This run uses the IHP SG13G2 PDK with a modified .lib file. The gates' delay, capacitance and power values were changed, so the results differ from those of the original IHP SG13G2. The other PDK files (.lef, .gds, wire RC) are unchanged.

### src/rtl/cdb_arbiter.sv
// Common-data-bus arbiter and registered broadcast stage for the Tomasulo core.
// Define CDB_ROUND_ROBIN_EN for round-robin arbitration; the default is fixed highest-index priority.
module cdb_arbiter #(
  parameter int NUM_CH  = 4,
  parameter int DATA_W  = 32,
  parameter int LABEL_W = 4
) (
  input  logic                      clk,
  input  logic                      nRST,
  input  logic [NUM_CH-1:0]         requires,
  input  logic [NUM_CH*LABEL_W-1:0] labelIn,
  input  logic [NUM_CH*DATA_W-1:0]  dataIn,
  output logic [NUM_CH-1:0]         accepts,
  output logic                      BCEN,
  output logic [LABEL_W-1:0]        BClabel,
  output logic [DATA_W-1:0]         BCdata,
  output logic [NUM_CH-1:0]         BCsrc,
  output logic [7:0]                dropCnt
);

  logic [NUM_CH-1:0]  grant;
  logic               anyGrant;
  logic [LABEL_W-1:0] selLabel;
  logic [DATA_W-1:0]  selData;

  logic               bcen_q, bcen_d;
  logic [LABEL_W-1:0] bclabel_q, bclabel_d;
  logic [DATA_W-1:0]  bcdata_q, bcdata_d;
  logic [NUM_CH-1:0]  bcsrc_q, bcsrc_d;
  logic [7:0]         dropcnt_q, dropcnt_d;

`ifdef CDB_ROUND_ROBIN_EN
  localparam int PTR_W = (NUM_CH > 1) ? $clog2(NUM_CH) : 1;

  logic [PTR_W-1:0]    ptr_q, ptr_d;
  logic [2*NUM_CH-1:0] reqDouble, grantDouble;
  logic [NUM_CH-1:0]   reqRot, pickRot;

  // Rotate so ptr sits at bit 0, take the lowest request, rotate the pick back.
  always_comb begin
    reqDouble = {requires, requires} >> ptr_q;
    reqRot    = reqDouble[NUM_CH-1:0];
    pickRot   = '0;
    for (int i = NUM_CH - 1; i >= 0; i--) begin
      if (reqRot[i]) begin
        pickRot    = '0;
        pickRot[i] = 1'b1;
      end
    end
    grantDouble = {{NUM_CH{1'b0}}, pickRot} << ptr_q;
    grant       = grantDouble[NUM_CH-1:0] | grantDouble[2*NUM_CH-1:NUM_CH];
    ptr_d       = ptr_q;
    for (int i = 0; i < NUM_CH; i++) begin
      if (grant[i]) begin
        ptr_d = (i == NUM_CH - 1) ? '0 : PTR_W'(i + 1);
      end
    end
  end

  always_ff @(posedge clk or negedge nRST) begin
    if (!nRST) begin
      ptr_q <= '0;
    end else begin
      ptr_q <= ptr_d;
    end
  end
`else
  always_comb begin
    grant = '0;
    for (int i = 0; i < NUM_CH; i++) begin
      if (requires[i]) begin
        grant    = '0;
        grant[i] = 1'b1;
      end
    end
  end
`endif

  assign accepts  = nRST ? grant : '0;
  assign anyGrant = |grant;

  always_comb begin
    selLabel = '0;
    selData  = '0;
    for (int i = 0; i < NUM_CH; i++) begin
      if (grant[i]) begin
        selLabel = selLabel | labelIn[i*LABEL_W +: LABEL_W];
        selData  = selData  | dataIn[i*DATA_W +: DATA_W];
      end
    end
  end

  // A label-0 grant is consumed but never broadcast; it only bumps the drop counter.
  always_comb begin
    bcen_d    = anyGrant && (selLabel != '0);
    bclabel_d = bclabel_q;
    bcdata_d  = bcdata_q;
    bcsrc_d   = bcsrc_q;
    dropcnt_d = dropcnt_q;
    if (anyGrant) begin
      bclabel_d = selLabel;
      bcdata_d  = selData;
      bcsrc_d   = grant;
      if ((selLabel == '0) && (dropcnt_q != 8'hFF)) begin
        dropcnt_d = dropcnt_q + 8'd1;
      end
    end
  end

  always_ff @(posedge clk or negedge nRST) begin
    if (!nRST) begin
      bcen_q    <= 1'b0;
      bclabel_q <= '0;
      bcdata_q  <= '0;
      bcsrc_q   <= '0;
      dropcnt_q <= '0;
    end else begin
      bcen_q    <= bcen_d;
      bclabel_q <= bclabel_d;
      bcdata_q  <= bcdata_d;
      bcsrc_q   <= bcsrc_d;
      dropcnt_q <= dropcnt_d;
    end
  end

  assign BCEN    = bcen_q;
  assign BClabel = bclabel_q;
  assign BCdata  = bcdata_q;
  assign BCsrc   = bcsrc_q;
  assign dropCnt = dropcnt_q;

endmodule

### config.mk
export PLATFORM = ihp-sg13g2
export DESIGN_NAME = cdb_arbiter
export DESIGN_NICKNAME = d
export VERILOG_FILES = /design/src/rtl/cdb_arbiter.sv
export SDC_FILE = /design/constraint.sdc
export NUM_CORES = 1
export LEC_CHECK = 0
export ABC_CLOCK_PERIOD_IN_PS = 2700
export BUFFER_PORTS_ARGS = -buffer_cell sg13g2_buf_2
export CORE_MARGIN = 20
export CORE_UTILIZATION = 49
export CTS_CLUSTER_SIZE = 8
export DETAILED_ROUTE_END_ITERATION = 10
export LIB_FILES = /design/modified/sg13g2_stdcell_typ_1p20V_25C.lib
export PLACE_DENSITY_LB_ADDON = 0.25
export RECOVER_POWER = 100
export SKIP_CTS_REPAIR_TIMING = 1
export SLEW_MARGIN = 20
export SYNTH_ARGS = -nofsm -noshare
export SYNTH_HDL_FRONTEND = slang
export SYNTH_SLANG_ARGS = --single-unit
### constraint.sdc
create_clock -name clk -period 2.7 [get_ports clk]
set_input_delay 0.54 -clock clk [delete_from_list [all_inputs] [get_ports clk]]
set_output_delay 0.54 -clock clk [all_outputs]
set_load 0.02 [all_outputs]
### ihp-sg13g2_excerpts/config.mk
# From ihp-sg13g2/config.mk (excerpt)
# A value set with ?= is a default, which the design's own settings replace.
export DONT_USE_CELLS += \
sg13g2_lgcp_1 \
sg13g2_sighold \
sg13g2_slgcp_1 \
sg13g2_dfrbp_2
export IO_PLACER_V ?= Metal2
export IO_PLACER_H ?= Metal3
export CORE_MARGIN ?= 17.5
export PLACE_DENSITY ?= 0.65
export MIN_ROUTING_LAYER    ?= Metal2
export MAX_ROUTING_LAYER    ?= Metal5
### ihp-sg13g2_excerpts/tech.lef
# From ihp-sg13g2/lef/sg13g2_tech.lef (excerpt)
LAYER Metal1
  TYPE ROUTING ;
  DIRECTION HORIZONTAL ;
  PITCH 0.42 ;
  WIDTH 0.16 ;
END Metal1
LAYER Metal2
  TYPE ROUTING ;
  DIRECTION VERTICAL ;
  PITCH 0.48 ;
  WIDTH 0.20 ;
END Metal2
LAYER Metal3
  TYPE ROUTING ;
  DIRECTION HORIZONTAL ;
  PITCH 0.42 ;
  WIDTH 0.20 ;
END Metal3
LAYER Metal4
  TYPE ROUTING ;
  DIRECTION VERTICAL ;
  PITCH 0.48 ;
  WIDTH 0.20 ;
END Metal4
LAYER Metal5
  TYPE ROUTING ;
  DIRECTION HORIZONTAL ;
  PITCH 0.42 ;
  WIDTH 0.20 ;
END Metal5
# From ihp-sg13g2/lef/sg13g2_stdcell.lef (excerpt)
SITE CoreSite
  CLASS CORE ;
  SIZE 0.48 BY 3.78 ;
END CoreSite
### ihp-sg13g2_excerpts/setRC.tcl
# From ihp-sg13g2/setRC.tcl (excerpt)
# Resistance in kohm and capacitance in pF, per um of wire. Final timing uses extracted values instead.
set_layer_rc -layer Metal2 -resistance 2.53519E-03 -capacitance 1.69121E-04
set_layer_rc -layer Metal3 -resistance 1.54329E-03 -capacitance 1.82832E-04
set_layer_rc -layer Metal4 -resistance 6.31424E-04 -capacitance 1.66454E-04
set_layer_rc -layer Metal5 -resistance 6.84051E-04 -capacitance 8.57431E-05
set_wire_rc -signal -resistance 2.07259E-03 -capacitance 1.73072E-04
set_wire_rc -clock -resistance 2.48603E-03 -capacitance 1.44812E-04
### ihp-sg13g2_excerpts/modified/cells.lib
/* Modified .lib (not the original IHP SG13G2 values) */
/* Excerpt of the modified library that the flow read. Cells: for some kinds of gate, the type with
   the most instances after synthesis (run 1). It also covers part of the worst setup path after
   synthesis (run 1). Delay tables are given for some arcs of that path, cut to the rows and columns
   near its slews and loads. Further tables are examples, with their first few index points only.
   Everything else is left out. */
/* /design/modified/sg13g2_stdcell_typ_1p20V_25C.lib (modified) */
library (sg13g2_stdcell_typ_1p20V_25C) {
  delay_model : table_lookup;
  capacitive_load_unit (1,pf);
  leakage_power_unit : "1pW";
  time_unit : "1ns";
  voltage_unit : "1V";
  input_threshold_pct_fall : 50;
  input_threshold_pct_rise : 50;
  nom_voltage : 1.2;
  output_threshold_pct_fall : 50;
  output_threshold_pct_rise : 50;
  slew_lower_threshold_pct_fall : 20;
  slew_lower_threshold_pct_rise : 20;
  slew_upper_threshold_pct_fall : 80;
  slew_upper_threshold_pct_rise : 80;
  power_lut_template (POWER_7x7ds1) {
    variable_1 : input_transition_time;
    variable_2 : total_output_net_capacitance;
  }
  lu_table_template (TIMING_DELAY_7x7ds1) {
    variable_1 : input_net_transition;
    variable_2 : total_output_net_capacitance;
  }
  power_lut_template (passive_POWER_7x1ds1) {
    variable_1 : input_transition_time;
  }
  cell (sg13g2_a21oi_1) {
    area : 9.072;
    cell_leakage_power : 61.8176;
    pin (Y) {
      direction : "output";
      function : "!((A1*A2)+B1)";
      timing () {
        related_pin : "A1";
        timing_sense : negative_unate;
        timing_type : combinational;
        cell_rise (TIMING_DELAY_7x7ds1) {
          index_1 ("0.0186, 0.0966");
          index_2 ("0.001, 0.0234, 0.039");
          values ( \
            "0.0384664, 0.146536, 0.220364", \
            "0.0595712, 0.173153, 0.247328" \
          );
        }
      }
      internal_power () {
        related_pin : "B1";
        rise_power (POWER_7x7ds1) {
          index_1 ("0.0186, 0.0966");
          index_2 ("0.001, 0.0234, 0.039");
          values ( \
            "0.00238116, 0.00285625, 0.00281243", \
            "0.00231805, 0.00259201, 0.00264301" \
          );
        }
      }
    }
    pin (A1) {
      direction : "input";
      capacitance : 0.0037674;
      rise_capacitance : 0.0037324;
      fall_capacitance : 0.0038024;
    }
    pin (A2) {
      direction : "input";
      capacitance : 0.00381186;
      rise_capacitance : 0.00386977;
      fall_capacitance : 0.00375395;
    }
    pin (B1) {
      direction : "input";
      capacitance : 0.00359786;
      rise_capacitance : 0.003686;
      fall_capacitance : 0.00350974;
    }
  }
  cell (sg13g2_and2_1) {
    area : 9.072;
    cell_leakage_power : 70.1811;
    pin (X) {
      direction : "output";
      function : "(A*B)";
      timing () {
        related_pin : "A";
        timing_sense : positive_unate;
        timing_type : combinational;
        cell_rise (TIMING_DELAY_7x7ds1) {
          index_1 ("0.174, 0.3294, 0.6408");
          index_2 ("0.001, 0.0234");
          values ( \
            "0.162671, 0.258665", \
            "0.203274, 0.303235", \
            "0.257414, 0.367252" \
          );
        }
      }
    }
    pin (A) {
      direction : "input";
      capacitance : 0.00254256;
      rise_capacitance : 0.00254437;
      fall_capacitance : 0.00254074;
    }
    pin (B) {
      direction : "input";
      capacitance : 0.00253612;
      rise_capacitance : 0.0025895;
      fall_capacitance : 0.00248274;
    }
  }
  cell (sg13g2_buf_1) {
    area : 7.2576;
    cell_leakage_power : 73.9124;
    pin (X) {
      direction : "output";
      function : "A";
      timing () {
        related_pin : "A";
        timing_sense : positive_unate;
        timing_type : combinational;
        cell_rise (TIMING_DELAY_7x7ds1) {
          index_1 ("0.0186, 0.0966");
          index_2 ("0.001, 0.0234, 0.039");
          values ( \
            "0.0606351, 0.140684, 0.193847", \
            "0.101229, 0.182058, 0.235307" \
          );
        }
      }
    }
    pin (A) {
      direction : "input";
      capacitance : 0.00289714;
      rise_capacitance : 0.00293469;
      fall_capacitance : 0.00285958;
    }
  }
  cell (sg13g2_buf_2) {
    area : 9.072;
    pin (X) {
      direction : "output";
      function : "A";
      timing () {
        related_pin : "A";
        timing_sense : positive_unate;
        timing_type : combinational;
        cell_rise (TIMING_DELAY_7x7ds1) {
          index_1 ("0.0186, 0.0966");
          index_2 ("0.001, 0.0468");
          values ( \
            "0.0684033, 0.153966", \
            "0.11408, 0.200962" \
          );
        }
      }
    }
    pin (A) {
      direction : "input";
      capacitance : 0.00335265;
      rise_capacitance : 0.00340864;
      fall_capacitance : 0.00329667;
    }
  }
  cell (sg13g2_buf_8) {
    area : 23.5872;
    pin (X) {
      direction : "output";
      function : "A";
      timing () {
        related_pin : "A";
        timing_sense : positive_unate;
        timing_type : combinational;
        cell_rise (TIMING_DELAY_7x7ds1) {
          index_1 ("0.0186, 0.0966");
          index_2 ("0.001, 0.1872");
          values ( \
            "0.0681619, 0.157027", \
            "0.114288, 0.204588" \
          );
        }
      }
    }
    pin (A) {
      direction : "input";
      capacitance : 0.0109642;
      rise_capacitance : 0.0111473;
      fall_capacitance : 0.0107811;
    }
  }
  cell (sg13g2_dfrbpq_1) {
    area : 48.9888;
    cell_leakage_power : 311.415;
    pin (Q) {
      direction : "output";
      function : "IQ";
      timing () {
        related_pin : "CLK";
        timing_sense : non_unate;
        timing_type : rising_edge;
        cell_rise (TIMING_DELAY_7x7ds1) {
          index_1 ("0.0186, 0.0966, 0.174");
          index_2 ("0.001, 0.0234, 0.039");
          values ( \
            "0.121923, 0.172814, 0.2066", \
            "0.151229, 0.202568, 0.236445", \
            "0.171251, 0.222495, 0.256363" \
          );
        }
      }
    }
    pin (CLK) {
      direction : "input";
      capacitance : 0.00265889;
      rise_capacitance : 0.00285058;
      fall_capacitance : 0.00243526;
      internal_power () {
        rise_power (passive_POWER_7x1ds1) {
          index_1 ("0.0186, 0.0966");
          values ( \
            "0.0127038, 0.0122596" \
          );
        }
      }
    }
    pin (D) {
      direction : "input";
      capacitance : 0.00136284;
      rise_capacitance : 0.00135315;
      fall_capacitance : 0.00137253;
    }
    pin (RESET_B) {
      direction : "input";
      capacitance : 0.00488319;
      rise_capacitance : 0.00489273;
      fall_capacitance : 0.00487524;
    }
    ff (IQ,IQN) {
      clear : "RESET_B'";
      clocked_on : "CLK";
      next_state : "D";
    }
  }
  cell (sg13g2_inv_1) {
    area : 5.4432;
    cell_leakage_power : 43.4722;
    pin (Y) {
      direction : "output";
      function : "!(A)";
      timing () {
        related_pin : "A";
        timing_sense : negative_unate;
        timing_type : combinational;
        cell_rise (TIMING_DELAY_7x7ds1) {
          index_1 ("0.0186, 0.0966");
          index_2 ("0.001, 0.0234");
          values ( \
            "0.0195365, 0.0806521", \
            "0.0378417, 0.12101" \
          );
        }
      }
    }
    pin (A) {
      direction : "input";
      capacitance : 0.0026954;
      rise_capacitance : 0.00274405;
      fall_capacitance : 0.00264677;
    }
  }
  cell (sg13g2_mux2_1) {
    area : 18.144;
    cell_leakage_power : 140.413;
    pin (X) {
      direction : "output";
      function : "(!S*A0)+(S*A1)";
      timing () {
        related_pin : "A0";
        timing_sense : positive_unate;
        timing_type : combinational;
        cell_rise (TIMING_DELAY_7x7ds1) {
          index_1 ("0.0186, 0.0966");
          index_2 ("0.001, 0.0234");
          values ( \
            "0.0948702, 0.179673", \
            "0.137516, 0.222718" \
          );
        }
      }
    }
    pin (A0) {
      direction : "input";
      capacitance : 0.00233566;
      rise_capacitance : 0.00237133;
      fall_capacitance : 0.00229999;
    }
    pin (A1) {
      direction : "input";
      capacitance : 0.00242307;
      rise_capacitance : 0.0024586;
      fall_capacitance : 0.00238755;
    }
    pin (S) {
      direction : "input";
      capacitance : 0.00424226;
      rise_capacitance : 0.00428114;
      fall_capacitance : 0.00420339;
    }
  }
  cell (sg13g2_nand2_1) {
    area : 7.2576;
    cell_leakage_power : 66.6214;
    pin (Y) {
      direction : "output";
      function : "!(A*B)";
      timing () {
        related_pin : "A";
        timing_sense : negative_unate;
        timing_type : combinational;
        cell_rise (TIMING_DELAY_7x7ds1) {
          index_1 ("0.0186, 0.0966, 0.174");
          index_2 ("0.001, 0.0234, 0.039");
          values ( \
            "0.0265801, 0.101627, 0.152212", \
            "0.0511356, 0.15153, 0.20392", \
            "0.0633898, 0.19107, 0.249718" \
          );
        }
      }
    }
    pin (A) {
      direction : "input";
      capacitance : 0.0034054;
      rise_capacitance : 0.00345462;
      fall_capacitance : 0.00335618;
    }
    pin (B) {
      direction : "input";
      capacitance : 0.00351418;
      rise_capacitance : 0.00365332;
      fall_capacitance : 0.00337504;
    }
  }
  cell (sg13g2_nor2_1) {
    area : 7.2576;
    cell_leakage_power : 37.3156;
    pin (Y) {
      direction : "output";
      function : "!(A+B)";
      timing () {
        related_pin : "A";
        timing_sense : negative_unate;
        timing_type : combinational;
        cell_rise (TIMING_DELAY_7x7ds1) {
          index_1 ("0.0186, 0.0966, 0.174");
          index_2 ("0.001, 0.0234");
          values ( \
            "0.0302025, 0.1245", \
            "0.0472396, 0.146909", \
            "0.056497, 0.166461" \
          );
        }
      }
    }
    pin (A) {
      direction : "input";
      capacitance : 0.00325353;
      rise_capacitance : 0.00322303;
      fall_capacitance : 0.00328402;
    }
    pin (B) {
      direction : "input";
      capacitance : 0.00312339;
      rise_capacitance : 0.00320226;
      fall_capacitance : 0.00304451;
    }
  }
  cell (sg13g2_o21ai_1) {
    area : 9.072;
    cell_leakage_power : 62.0536;
    pin (Y) {
      direction : "output";
      function : "!((A1+A2)*B1)";
      timing () {
        related_pin : "A1";
        timing_sense : negative_unate;
        timing_type : combinational;
        cell_rise (TIMING_DELAY_7x7ds1) {
          index_1 ("0.0186, 0.0966, 0.174");
          index_2 ("0.001, 0.0234, 0.039");
          values ( \
            "0.0728572, 0.243753, 0.360773", \
            "0.10393, 0.279075, 0.396402", \
            "0.124134, 0.309304, 0.427061" \
          );
        }
      }
      internal_power () {
        related_pin : "B1";
        rise_power (POWER_7x7ds1) {
          index_1 ("0.0186, 0.0966");
          index_2 ("0.001, 0.0234, 0.039");
          values ( \
            "0.00148448, 0.00193465, 0.00192797", \
            "0.00135005, 0.00172776, 0.00176192" \
          );
        }
      }
    }
    pin (A1) {
      direction : "input";
      capacitance : 0.00333783;
      rise_capacitance : 0.00342954;
      fall_capacitance : 0.00324613;
    }
    pin (A2) {
      direction : "input";
      capacitance : 0.00330719;
      rise_capacitance : 0.00349226;
      fall_capacitance : 0.00312212;
    }
    pin (B1) {
      direction : "input";
      capacitance : 0.00317753;
      rise_capacitance : 0.00326662;
      fall_capacitance : 0.00308844;
    }
  }
  cell (sg13g2_or3_1) {
    area : 12.7008;
    cell_leakage_power : 67.0577;
    pin (X) {
      direction : "output";
      function : "(A+B+C)";
      timing () {
        related_pin : "A";
        timing_sense : positive_unate;
        timing_type : combinational;
        cell_rise (TIMING_DELAY_7x7ds1) {
          index_1 ("0.0186, 0.0966");
          index_2 ("0.001, 0.0234, 0.039");
          values ( \
            "0.0800499, 0.163924, 0.218125", \
            "0.130748, 0.215111, 0.269262" \
          );
        }
      }
    }
    pin (A) {
      direction : "input";
      capacitance : 0.0022051;
      rise_capacitance : 0.00221409;
      fall_capacitance : 0.00219611;
    }
    pin (B) {
      direction : "input";
      capacitance : 0.00214849;
      rise_capacitance : 0.00217972;
      fall_capacitance : 0.00211725;
    }
    pin (C) {
      direction : "input";
      capacitance : 0.00204262;
      rise_capacitance : 0.00212448;
      fall_capacitance : 0.00196076;
    }
  }
  cell (sg13g2_xor2_1) {
    area : 14.5152;
    cell_leakage_power : 133.068;
    pin (X) {
      direction : "output";
      function : "(A^B)";
      timing () {
        related_pin : "A";
        timing_sense : non_unate;
        timing_type : combinational;
        cell_rise (TIMING_DELAY_7x7ds1) {
          index_1 ("0.0186, 0.0966, 0.174");
          index_2 ("0.001, 0.0234, 0.039");
          values ( \
            "0.0645988, 0.209734, 0.309136", \
            "0.0960736, 0.246144, 0.34587", \
            "0.115335, 0.276793, 0.377354" \
          );
        }
      }
    }
    pin (A) {
      direction : "input";
      capacitance : 0.00563036;
      rise_capacitance : 0.00569738;
      fall_capacitance : 0.00556334;
    }
    pin (B) {
      direction : "input";
      capacitance : 0.0050329;
      rise_capacitance : 0.00511243;
      fall_capacitance : 0.00495336;
    }
  }
}
The following results are with the modified .lib, not the original.
## Word-level counts from Yosys, hierarchy flattened

Cells that the tools add are included.

| cells by class | value |
|---|---|
| equal/unequal tests | 1 |
| bitwise logic cells | 6 |
| reduce and logical (&&, ||, !) cells | 6 |
| $add $sub $neg | 1 |
| muxes and demuxes | 13 |

Operators by type and width:

| kind | count |
|---|---|
| $mux 32 | 4 |
| $or 32x32->32 | 3 |
| $mux 4 | 6 |
| $or 4x4->4 | 3 |
| $add 8x1->8 const B | 1 |
| $ne 8x8->1 const B | 1 |
| $logic_not 4->1 | 1 |
| $reduce_bool 4->1 | 1 |
| $reduce_or 4->1 | 1 |
| $mux 3 | 1 |
| $logic_and 1x1->1 | 2 |
| $mux 2 | 1 |
| $reduce_and 2->1 | 1 |
| $mux 1 | 1 |

| storage, ports and cells | value |
|---|---|
| output and inout bits | 53 |
| register bits after elaboration | 49 |
| word-level logic and storage cells | 32 |
| input port bits | 150 |

## Logic depth before layout (Yosys ltp)

Gate-level depths: netlist (run 1).

| depth | value |
|---|---|
| depth in word-level cells | 14 |
| gate-level depth with buffers | 8 |
| depth with buffers taken out | 5 |

## Worst setup path before layout (run 1)

Ideal clock, no wire load.

| path | value |
|---|---|
| path kind | input port to output port |
| start | input port requires[3] |
| end | output port accepts[3] |
| slack | 0.947 ns |
| arrival | 1.213 ns |
| cell stages on the path | 4 |
| cell sequence | buf_8 -> buf_2 -> buf_1 -> and2_1 |

| on the way | value |
|---|---|
| word-level cells in the longest chain between the ends | 2 |

Ends and longest elaborated chain:

| item | line | source |
|---|---|---|
| start, declared | 10 | `input logic [NUM_CH-1:0] requires,` |
| $mux 4 | 71 | `if (requires[i]) begin` |
| $mux 4 | 79 | `assign accepts = nRST ? grant : '0;` |
| end, declared | 13 | `output logic [NUM_CH-1:0] accepts,` |

Every way passes these cells.

## Worst setup path after layout (run 1)

| path | value |
|---|---|
| start | input port requires[2] |
| end | output port accepts[2] |

| on the way | value |
|---|---|
| word-level cells in the longest chain between the ends | 3 |

Ends and longest elaborated chain:

| item | line |
|---|---|
| $mux 3 | 71 |
| $mux 4 | 71 |
| $mux 4 | 79 |

Every way passes these cells.

## Cells and area after synthesis (run 1), for the excerpt's cell types

Instances and area:

| cell type | count | total area (um^2) |
|---|---|---|
| o21ai_1 | 52 | 471.7 |
| dfrbpq_1 | 49 | 2,400.5 |
| a21oi_1 | 41 | 372.0 |
| nor2_1 | 32 | 232.2 |
| inv_1 | 21 | 114.3 |
| nand2_1 | 18 | 130.6 |
| buf_1 | 17 | 123.4 |
| mux2_1 | 15 | 272.2 |
| xor2_1 | 6 | 87.1 |
| and2_1 | 6 | 54.4 |
| buf_8 | 3 | 70.8 |
| buf_2 | 3 | 27.2 |
| or3_1 | 1 | 12.7 |
| types not in the excerpt (14) | 96 | 1,056.4 |
| all cells | 360 | 5,425.5 |

## Cell delays on the worst setup path before layout (run 1)

Ideal clock, no wire load.

| start of the path | value |
|---|---|
| path kind | input port to output port |
| input arrival | 0.5400 ns |

Arc by arc:

| cell type | pins | edges | input transition (ns) | load capacitance (pF) | cell delay (ns) |
|---|---|---|---|---|---|
| buf_8 | A -> X | rise -> rise | 0.0000 | 0.0325 | 0.0721 |
| buf_2 | A -> X | rise -> rise | 0.0351 | 0.0319 | 0.1361 |
| buf_1 | A -> X | rise -> rise | 0.0921 | 0.0348 | 0.2184 |
| and2_1 | A -> X | rise -> rise | 0.1826 | 0.0200 | 0.2465 |

| end of the path | value |
|---|---|
| arrival | 1.2132 ns |
| required time | 2.1600 ns |
| slack | 0.9468 ns |

The following results are with the modified .lib, not the original.
==> results of run 1 <==
per-stage QoR:
stage / std cells / hold WS, ns / cell area [µm²] / total power, W / utilization, %
4_1_cts: 599 / 0.249 / 7500 / 0.00187 / 70.2
3_5_place_dp: 583 / 0.233 / 7320 / 0.00161 / 68.5
6_report: 599 / 0.247 / 7370 / 0.00184 / 69.0
5_1_grt: 599 / 0.260 / 7370 / 0.00191 / 69.0
2_1_floorplan: 360 / 0.265 / 5430 / 0.00145 / -
3_3_place_gp: 583 / 0.229 / 7320 / 0.00160 / 68.5
routing by layer:
layer   part of all wire [%]  track usage, %  vias to the layer above
Metal5                     0               0                        -
Metal4                   3.4           0.175                        0
Metal3                    44            15.8                       95
Metal2                    53            26.1                     1530
Metal1                     -               -                     1778
worst max path at each step:
stage | from | end
finish | requires[2] | accepts[2]
global route | requires[2] | accepts[2]
CTS | requires[2] | accepts[2]
detailed placement | requires[2] | accepts[2]
global placement | requires[2] | accepts[2]
floorplan | requires[3] | accepts[3]
power by group:
group,switching [W],internal [W]
registers,0.0000407,0.00122
clock network,0.000162,0.000103
logic,0.000196,0.000118
placed cells by master, fill, tap and decap left out:
cell type | synthesis | routed
dfrbpq_1 | 49 | 49
nor2b_1 | 6 | 6
nor3_1 | 8 | 8
o21ai_1 | 52 | 52
nor4_1 | 2 | 4
a21oi_2 | 1 | 1
xor2_1 | 6 | 6
or3_1 | 1 | 1
a21oi_1 | 41 | 41
buf_4 | 6 | 9
nor2_1 | 32 | 32
and3_1 | 1 | 1
nand2_1 | 18 | 18
buf_1 | 17 | 114
inv_1 | 21 | 21
nand3b_1 | 4 | 4
a21o_1 | 7 | 7
or2_1 | 1 | 1
mux2_1 | 15 | 15
and2_1 | 6 | 6
a22oi_1 | 36 | 36
nand3_1 | 5 | 5
buf_2 | 3 | 145
nand2b_1 | 15 | 15
and4_1 | 2 | 2
registers in the layout (all words and copies together), names as in the netlist:
register	cells
BCsrc	4
BCEN	1
BCdata	32
BClabel	4
dropCnt	8
layout make-up:
cell class                 instances  area, µm²
sequential                        49       2400
timing repair buffer             252       2090
fill                             591       3310
clock buffer                      16        181
inverter                          21        114
multi-input combinational        261       2580
tightest hold or removal path: stages (launching register included):
cell,delay (ns)
dfrbpq_1,0.15
inv_1,0.03
a22oi_1,0.04
cells by family after synthesis:
kind of cell              after synthesis  synth area share (%)
AOI/OAI and AO/OA                     137                  24.7
xor gates and xnor gates                6                  1.61
buffers and inverters                  50                  7.79
DFF                                    49                  44.2
muxes                                  15                  5.02
and+or+nand+nor                       103                  16.7
==> summary.md, run 1 <==
| Metric | Value |
|---|---|
| DIE WIDTH | 145 µm |
| Fin crit period | around 2.1 ns |
| Max Slew Vio Count | 0 |
| Leakage | 164 nW |
| FF-to-FF Start | dropCnt[1]$_DFFE_PN0P_ |
| R2R Path End | dropCnt[6]$_DFFE_PN0P_ |
| Final RePlAce weighted congestion | 0.649 |
| CP dominant cell by count | buf_1 |
| RSZ-0062 raised after global routing | no |
| Clock Latency Late Sink | between 0.3 and 0.4 ns |
| WL Metal4 | 536 µm |
| Pwr Density | 250 nW/µm² |
| Worst endpoint required time | around 2.2 ns |
| Vias in the first global route | 3400 |
| Seq/Total Area, Yosys | 44.2% |
| Syn. warnings | 1 |
| Clock sinks | 49 |
| Critical path buffer and inverter count | 4 |
| Initial antenna violation count | 0 |
| Synthesized net count | a little over 500 |
| Worst hold start | BCdata[3]$_DFFE_PN0P_ |
| Maximum VDD drop | 2.59 mV |
| Most common cell in the netlist | o21ai_1 |
| Largest net degree at the start of global routing | 9 |
| Worst-path clk slew | ~0.06 ns |
| Hold Path Stages | 2 |
| Layout Area Growth over Synthesis | 35.8% |
| Die area | roughly 21000 µm² |
| Post-DP HPWL | 13800 µm |
| Crit. path cell count | 6 |
| Synth cell count leaders | 52 x o21ai_1, 49 x dfrbpq_1, 41 x a21oi_1 |
| Final nets | 744 |
| Cell count after synthesis | 360 |
| Post-Syn Area | 5430 µm² |
| Worst hold path class | reg2reg |
| N_taps | 0 |
| Total of max-cap violations | 0 |
| Worst-path cell chain | buf_1 > buf_1 > buf_1 > nor2b_1 > and2_1 > buf_1 |
| Initial Util | 50.8% |
| DRT Pass-1 Iters | 4 |
| Num CTS Buffers | 9 |
| DRC Markers | 0 |
| Syn_area_per_cell | 15.1 µm² |
| Core area | 10700 µm² |
| Crit path capture type | output port |
| WL per Instance | roughly 27 µm |
| Status | finished clean |
| Ranking of synthesized cells by area | dfrbpq_1 44%, o21ai_1 8.7%, a22oi_1 7.2%, a21oi_1 6.9%, mux2_1 5.0% |
| Startpoint Class | input port |
| Total Routing Usage GR | 10.2% |
| Drt total wl | 15900 µm |
| Ant. Diodes | 0 |
| Final WS setup | 0.565 ns |
| Metal2 wire length | 8440 µm |
| DRT antenna net count | 0 |
| Setup total negative slack | 0 ns |
| I/O pin cnt | between 200 and 250 |
| Max Freq | ~470 MHz |
| H-tree depth | 3 |
| Max Root-Sink Buffers | 2 |
| Crit path largest cell delay | 0.23 ns |
| Die H | 145 µm |
| Site row count | 27 |
| # port buffers | 202 |
| Unique cell type count in the Yosys netlist | 27 |
| Slowest cell on crit path | buf_1 |
| # setup viols final | 0 |
| Global-route wire length before repair | 24100 µm |
| Post-placement setup slack | 0.646 ns |
| Area share of the largest cell type after synthesis | 44.2% |
| Max-fanout violation count | 0 |
| Crit path max fanout | 7 |
| Yosys reg bits | 49 |
| Final Hold Violating Endpoints | 0 |
| Initial DRC Count | 162 |
| DR WL Metal3 | 6960 µm |
| R2r setup slk | 1.59 ns |
| Clk_skew | 0.00765 ns |
| Vias post-DR | 3403 |
| Worst-margin pin slew | a little over 0.4 ns |
| Root buffer selected by CTS | buf_4 |
| R2R cell count | 4 |
| Worst slew margin | a little over four fifths |
| Share of layout cells above drive strength 1 | 25.9% |
| Main synth FF type | dfrbpq_1 |
| Hold EP | BCdata[3]$_DFFE_PN0P_ |
| Crit path DAT | 1.60 ns |
| GRT Residual Overflow | 0 |
| Kind of critical path | in2out |
| Vias per cell | 5.68 |
| Final worst path period share | between 70% and 80% |
| Synth area leader | dfrbpq_1 |
| TritonCTS clock tree | done |
| CP delay by family, top | buffers and inverters |
No activity file was read; power rests on OpenSTA's default activity.
==> run 2, diff against run 1 <==
Settings changed: ABC_CLOCK_PERIOD_IN_PS 2700 to 2240, CORE_UTILIZATION 49 to 46.
Clock period 2.7 ns to 2.24 ns, I/O delays scaled along.
The following results are with the modified .lib, not the original.
==> summary.md, run 2 (same netlist as run 1, synthesis figures left out) <==
| Metric | Value |
|---|---|
| Worst slew margin | 78.1% (was 83.8%) |
| Clock Latency Late Sink | 0.31 ns (about the same) |
| Num CTS Buffers | 9 (unchanged) |
| Worst hold path class | reg2reg (unchanged) |
| Commonest cells after routing, fill and taps aside | 147 x buf_2, 109 x buf_1, 52 x o21ai_1 (was 145 x buf_2, 114 x buf_1, 52 x o21ai_1) |
| Leakage | 200 nW (was 164 nW) |
| Critical Path Source | requires[3] (was requires[2]) |
| Final RePlAce weighted congestion | 0.597 (was 0.649) |
| Share of layout cells above drive strength 1 | 26.3% (was 25.9%) |
| Final nets | 741 (was 744) |
| GRT Residual Overflow | 0 (unchanged) |
| Vias post-DR | 3361 (was 3403) |
| Worst-path cell chain | buf_1 > nor3_1 > and3_1 > buf_1 (was buf_1 > buf_1 > buf_1 > nor2b_1 > and2_1 > buf_1) |
| Max Slew Vio Count | 0 (unchanged) |
| Ant. Diodes | 0 (unchanged) |
| Drt total wl | 16000 µm (was 15900 µm) |
| Max reg flops | 32 (unchanged) |
| Crit path DAT | 1.50 ns (was 1.60 ns) |
| Root buffer selected by CTS | buf_4 (unchanged) |
| Top Usage Layer GRT | Metal2 (unchanged) |
| Largest net degree at the start of global routing | 9 (unchanged) |
| Status | finished clean (unchanged) |
| Critical path buffer and inverter count | 2 (was 4) |
| DRC Markers | 0 (unchanged) |
| Fin crit period | slightly below 2 ns |
| Slowest cell on crit path | nor3_1 (was buf_1) |
| Worst-margin pin slew | 0.548 ns (was 0.405 ns) |
| Final worst path period share | between 80% and 90% |
| Final Hold Violating Endpoints | 0 (unchanged) |
| Clk_skew | 0.00660 ns (was 0.00765 ns) |
| Clock sinks | 49 (unchanged) |
| Layout Area Growth over Synthesis | 35.5% (was 35.8%) |
| Site row count | 28 (was 27) |
| Max Root-Sink Buffers | 2 (unchanged) |
| DRT Pass-1 Iters | 4 (unchanged) |
| FF-to-FF Start | dropCnt[1]$_DFFE_PN0P_ (unchanged) |
| Final WS setup | 0.293 ns (was 0.565 ns) |
| TritonCTS clock tree | done (unchanged) |
| Global-route wire length before repair | 23700 µm (was 24100 µm) |
| Initial DRC Count | 143 (was 162) |
| I/O pin cnt | 203 (unchanged) |
| Max Freq | 514 MHz |
| Crit path largest cell delay | 0.39 ns (was 0.23 ns) |
| Setup total negative slack | 0 ns (unchanged) |
| Core area | 11400 µm² (was 10700 µm²) |
| Fill cells | 656 (was 591) |
| WL per Instance | 26.8 µm (was 26.6 µm) |
| Die area | 22100 µm² (was 21100 µm²) |
| Max-fanout violation count | 0 (unchanged) |
| Vias per cell | 5.64 (was 5.68) |
| DRT antenna net count | 0 (unchanged) |
| Post-DP HPWL | 13800 µm (about the same) |
| H-tree depth | 3 (unchanged) |
| Worst hold start | BCdata[15]$_DFFE_PN0P_ (was BCdata[3]$_DFFE_PN0P_) |
| CP dominant cell by count | buf_1 (unchanged) |
| CP delay by family, top | simple AND/OR/NAND/NOR gates (was buffers and inverters) |
| Initial antenna violation count | 0 (unchanged) |
| Total Routing Usage GR | 9.78% (was 10.2%) |
| # port buffers | 202 (unchanged) |
| Vias in the first global route | 3495 (was 3400) |
| N_taps | 0 (unchanged) |
| Total of max-cap violations | 0 (unchanged) |
| Die H | 149 µm (was 145 µm) |
| Initial Util | 47.5% (was 50.8%) |
| Final core utilization | 64.3% (was 69.0%) |
| Pwr Density | 302 nW/µm² (was 250 nW/µm²) |
| Worst endpoint required time | 1.79 ns (was 2.16 ns) |
| Startpoint Class | input port (unchanged) |
| Metal2 Track Usage GR | 25.4% (was 26.1%) |
| Maximum VDD drop | 3.75 mV (was 2.59 mV) |
| Post-placement setup slack | 0.387 ns (was 0.646 ns) |
| Global Route Metal3 Usage | 15.0% (was 15.8%) |
| # setup viols final | 0 (unchanged) |
| Kind of critical path | in2out (unchanged) |
| DIE WIDTH | 149 µm (was 145 µm) |
| RSZ-0062 raised after global routing | no (unchanged) |
| Crit path max fanout | 8 (was 7) |
| GR Util Metal4 | 0% (was 0.175%) |
| Crit path capture type | output port (unchanged) |
| Most common cell after layout, fill and taps aside | buf_2 (unchanged) |
| Worst-path clk slew | 0.05 ns (was 0.06 ns) |
[run 2: cell types whose count changed in the layout (fill, tap and decap cells not counted), sizes merged]
cell / previous run / this run
buf: 268 / 265
[run 2: through the flow]
| step | hold slack [ns] | cells | total power (W) | area, µm² |
|---|---|---|---|---|
| final | 0.247 | 596 | 0.00222 | 7350 |
| after global routing | 0.254 | 596 | 0.00231 | 7350 |
| after CTS | 0.248 | 596 | 0.00226 | 7500 |
| after detailed placement | 0.232 | 580 | 0.00194 | 7320 |
| after global placement | 0.230 | 580 | 0.00193 | 7320 |
| after floorplan | 0.265 | 360 | 0.00174 | 5430 |
[run 2: worst reg2reg max path: cells and delay by family (launching register included)]
| kind | cells | stage delay, ns |
|---|---|---|
| simple gates | 3 | 0.61 |
| mux | 1 | 0.24 |
| flops | 1 | 0.19 |
[run 2: worst paths after layout]
check,to,slack [ns],cells past startpoint
max,accepts[0],0.29,4
min,BCdata[15]$_DFFE_PN0P_,0.25,2
max reg2reg,dropCnt[6]$_DFFE_PN0P_,1.12,4
min reg2reg,BCdata[15]$_DFFE_PN0P_,0.25,2
max in group asynchronous,dropCnt[1]$_DFFE_PN0P_,0.85,4
min in group asynchronous,BCdata[22]$_DFFE_PN0P_,0.47,1
[run 2: metal layers]
| layer | routed length, µm | up-vias |
|---|---|---|
| Metal2 | 8450 | 1523 |
| Metal3 | 6980 | 67 |
| Metal1 | - | 1771 |
| Metal4 | 538 | 0 |
| Metal5 | 0 | - |
[run 2: layout make-up]
cell class              count  area [µm²]  share of cell area, %
repair buffers            249        2070                   28.2
multi-input cells         261        2580                   35.1
clock buffers              16         181                   2.47
inverters                  21         114                   1.55
flip-flops and latches     49        2400                   32.7
[run 2: report_power, final]
group | internal [W] | switching (W)
combinational | 0.000142 | 0.000234
sequential | 0.00147 | 0.0000472
clock | 0.000124 | 0.000203
total | 0.00174 | 0.000484
==> run 3, diff against run 2 <==
Settings changed: ABC_CLOCK_PERIOD_IN_PS 2240 to 2220.
Clock period 2.24 ns to 2.22 ns, I/O delays scaled along.
The following results are with the modified .lib, not the original.
==> summary.md, run 3 (same netlist as run 1, synthesis figures left out) <==
| Metric | Value |
|---|---|
| Crit path capture type | output port (unchanged) |
| Site row count | 28 (unchanged) |
| Final Hold Violating Endpoints | 0 (unchanged) |
| NetSw | 0.000486 W (was 0.000484 W) |
| I/O pin cnt | 203 (unchanged) |
| Vias per cell | 5.71 (was 5.64) |
| Core area | 11400 µm² (unchanged) |
| P_int | 0.00175 W (was 0.00174 W) |
| Max Slew Vio Count | 0 (unchanged) |
| Worst-path clk slew | 0.06 ns (was 0.05 ns) |
| Maximum VDD drop | 3.44 mV (was 3.75 mV) |
| DIE WIDTH | 149 µm (unchanged) |
| GRT Residual Overflow | 0 (unchanged) |
| Critical path buffer and inverter count | 2 (unchanged) |
| Post-DP HPWL | 14000 µm (was 13800 µm) |
| DRC Markers | 0 (unchanged) |
| Worst-path cell chain | buf_1 > nor3_1 > and3_1 > buf_1 (unchanged) |
| TritonCTS clock tree | done (unchanged) |
| Initial DRC Count | 198 (was 143) |
| Die area | 22100 µm² (unchanged) |
| WL per Instance | 27.3 µm (was 26.8 µm) |
| RSZ-0062 raised after global routing | no (unchanged) |
| Net Sw Frac | 21.7% (was 21.8%) |
| GR Util Metal4 | 0.319% (was 0%) |
| R2R cell count | 4 (unchanged) |
| Initial Util | 47.5% (unchanged) |
| Placed inst area | 7290 µm² (was 7320 µm²) |
| Global-route wire length before repair | 23900 µm (was 23700 µm) |
| Crit path max fanout | 7 (was 8) |
| Total of max-cap violations | 0 (unchanged) |
| Worst hold path class | reg2reg (unchanged) |
| Most common cell after layout, fill and taps aside | buf_2 (unchanged) |
| Crit path DAT | 1.41 ns (was 1.50 ns) |
| Startpoint Class | input port (unchanged) |
| Vias in the first global route | 3447 (was 3495) |
| CP dominant cell by count | buf_1 (unchanged) |
| Max-fanout violation count | 0 (unchanged) |
| Crit path largest cell delay | 0.35 ns (was 0.39 ns) |
| Fill cells | 649 (was 656) |
| Largest net degree at the start of global routing | 9 (unchanged) |
| Metal2 Track Usage GR | 25.3% (was 25.4%) |
| Clock power share | 14.4% (was 14.7%) |
| Final RePlAce weighted congestion | 0.582 (was 0.597) |
| Initial antenna violation count | 0 (unchanged) |
| Max Freq | 539 MHz |
| Commonest cells after routing, fill and taps aside | 145 x buf_2, 111 x buf_1, 52 x o21ai_1 (was 147 x buf_2, 109 x buf_1, 52 x o21ai_1) |
| Die H | 149 µm (unchanged) |
| DRT antenna net count | 0 (unchanged) |
| Layout Area Growth over Synthesis | 35.4% (was 35.5%) |
| Slowest cell on crit path | nor3_1 (unchanged) |
| DRT Pass-1 Iters | 4 (unchanged) |
| Drt total wl | 16200 µm (was 16000 µm) |
| Setup total negative slack | 0 ns (unchanged) |
| Root buffer selected by CTS | buf_4 (unchanged) |
| Final core utilization | 64.3% (about the same) |
| Clock sinks | 49 (unchanged) |
| Global Route Metal3 Usage | 15.0% (about the same) |
| Worst-margin pin slew | 0.404 ns (was 0.548 ns) |
| Fin crit period | 1.85 ns |
| Status | finished clean (unchanged) |
| Share of layout cells above drive strength 1 | 26.0% (was 26.3%) |
| Vias post-DR | 3406 (was 3361) |
| Top Usage Layer GRT | Metal2 (unchanged) |
| Leakage | 200 nW (about the same) |
| H-tree depth | 3 (unchanged) |
| Worst endpoint required time | 1.78 ns (was 1.79 ns) |
| # port buffers | 202 (unchanged) |
| Clock Latency Late Sink | 0.30 ns (was 0.31 ns) |
| Final worst path period share | between 80% and 90% |
| Area of the multi-input gates | 2580 µm² (unchanged) |
| Max reg flops | 32 (unchanged) |
| Hold Path Stages | 2 (unchanged) |
| # setup viols final | 0 (unchanged) |
| Crit. path cell count | 4 (unchanged) |
| Pwr Density | 305 nW/µm² (was 302 nW/µm²) |
| Final nets | 741 (unchanged) |
| Final Cell Area | 7350 µm² (about the same) |
| N_taps | 0 (unchanged) |
| Ant. Diodes | 0 (unchanged) |
| Total Routing Usage GR | 9.83% (was 9.78%) |
| Reg area | 2400 µm² (unchanged) |
| Comb power frac | 17.0% (was 16.9%) |
| Kind of critical path | in2out (unchanged) |
| Overall power | 0.00224 W (was 0.00222 W) |
| Clk_skew | 0.00139 ns (was 0.00660 ns) |
| Num CTS Buffers | 9 (unchanged) |
| CP delay by family, top | simple AND/OR/NAND/NOR gates (unchanged) |
| Max Root-Sink Buffers | 2 (unchanged) |
| Worst slew margin | 83.9% (was 78.1%) |
| Flop pwr share | 68.5% (was 68.4%) |
-- run 3: cell count changes in the layout (fill, tap and decap cells not counted) --
cell / delta
buf_2: -2
buf_1: +2
-- run 3: worst reg2reg max path, delay by kind of cell (launching register included) --
family	cells	stage delay, ns
flops	1	0.19
mux	1	0.25
simple gates	3	0.62
-- run 3: power groups by stage --
stage,clock [W],combinational [W],sequential [W]
6_report,0.000324,0.000382,0.00154
5_1_grt,0.000363,0.000420,0.00154
4_1_cts,0.000336,0.000399,0.00154
3_5_place_dp,0,0.000398,0.00156
3_3_place_gp,0,0.000389,0.00155
2_1_floorplan,0,0.000156,0.00160
-- run 3: path summary, 6_finish.rpt --
kind	slack (ns)	endpoint	from
worst max-delay path	0.37	accepts[0]	requires[3]
worst min-delay path	0.25	BCdata[22]$_DFFE_PN0P_	BCdata[22]$_DFFE_PN0P_
worst max register to register	1.07	dropCnt[6]$_DFFE_PN0P_	dropCnt[1]$_DFFE_PN0P_
worst min register to register	0.25	BCdata[22]$_DFFE_PN0P_	BCdata[22]$_DFFE_PN0P_
max in group asynchronous	0.79	BCdata[6]$_DFFE_PN0P_	nRST
min in group asynchronous	0.50	BCdata[18]$_DFFE_PN0P_	nRST
-- run 3: area by class of cell --
type                            count  area share [%]
Multi-Input combinational cell    261            35.1
Sequential cell                    49            32.7
Timing Repair Buffer              249            28.2
Clock buffer                       16            2.47
Inverter                           21            1.56
-- run 3: per-layer routing --
metal / routed length, µm / vias to the layer above
Metal2: 8760 / 1553
Metal3: 6980 / 79
Metal5: 0 / -
Metal4: 503 / 0
Metal1: - / 1774
-- run 3: metrics by stage --
step                setup WS, ns  hold slack [ns]  std cells
finish                     0.365            0.246        596
global route               0.277            0.261        596
detailed placement         0.410            0.233        580
CTS                        0.441            0.246        596
floorplan                  0.659            0.265        360
global placement           0.447            0.230        580
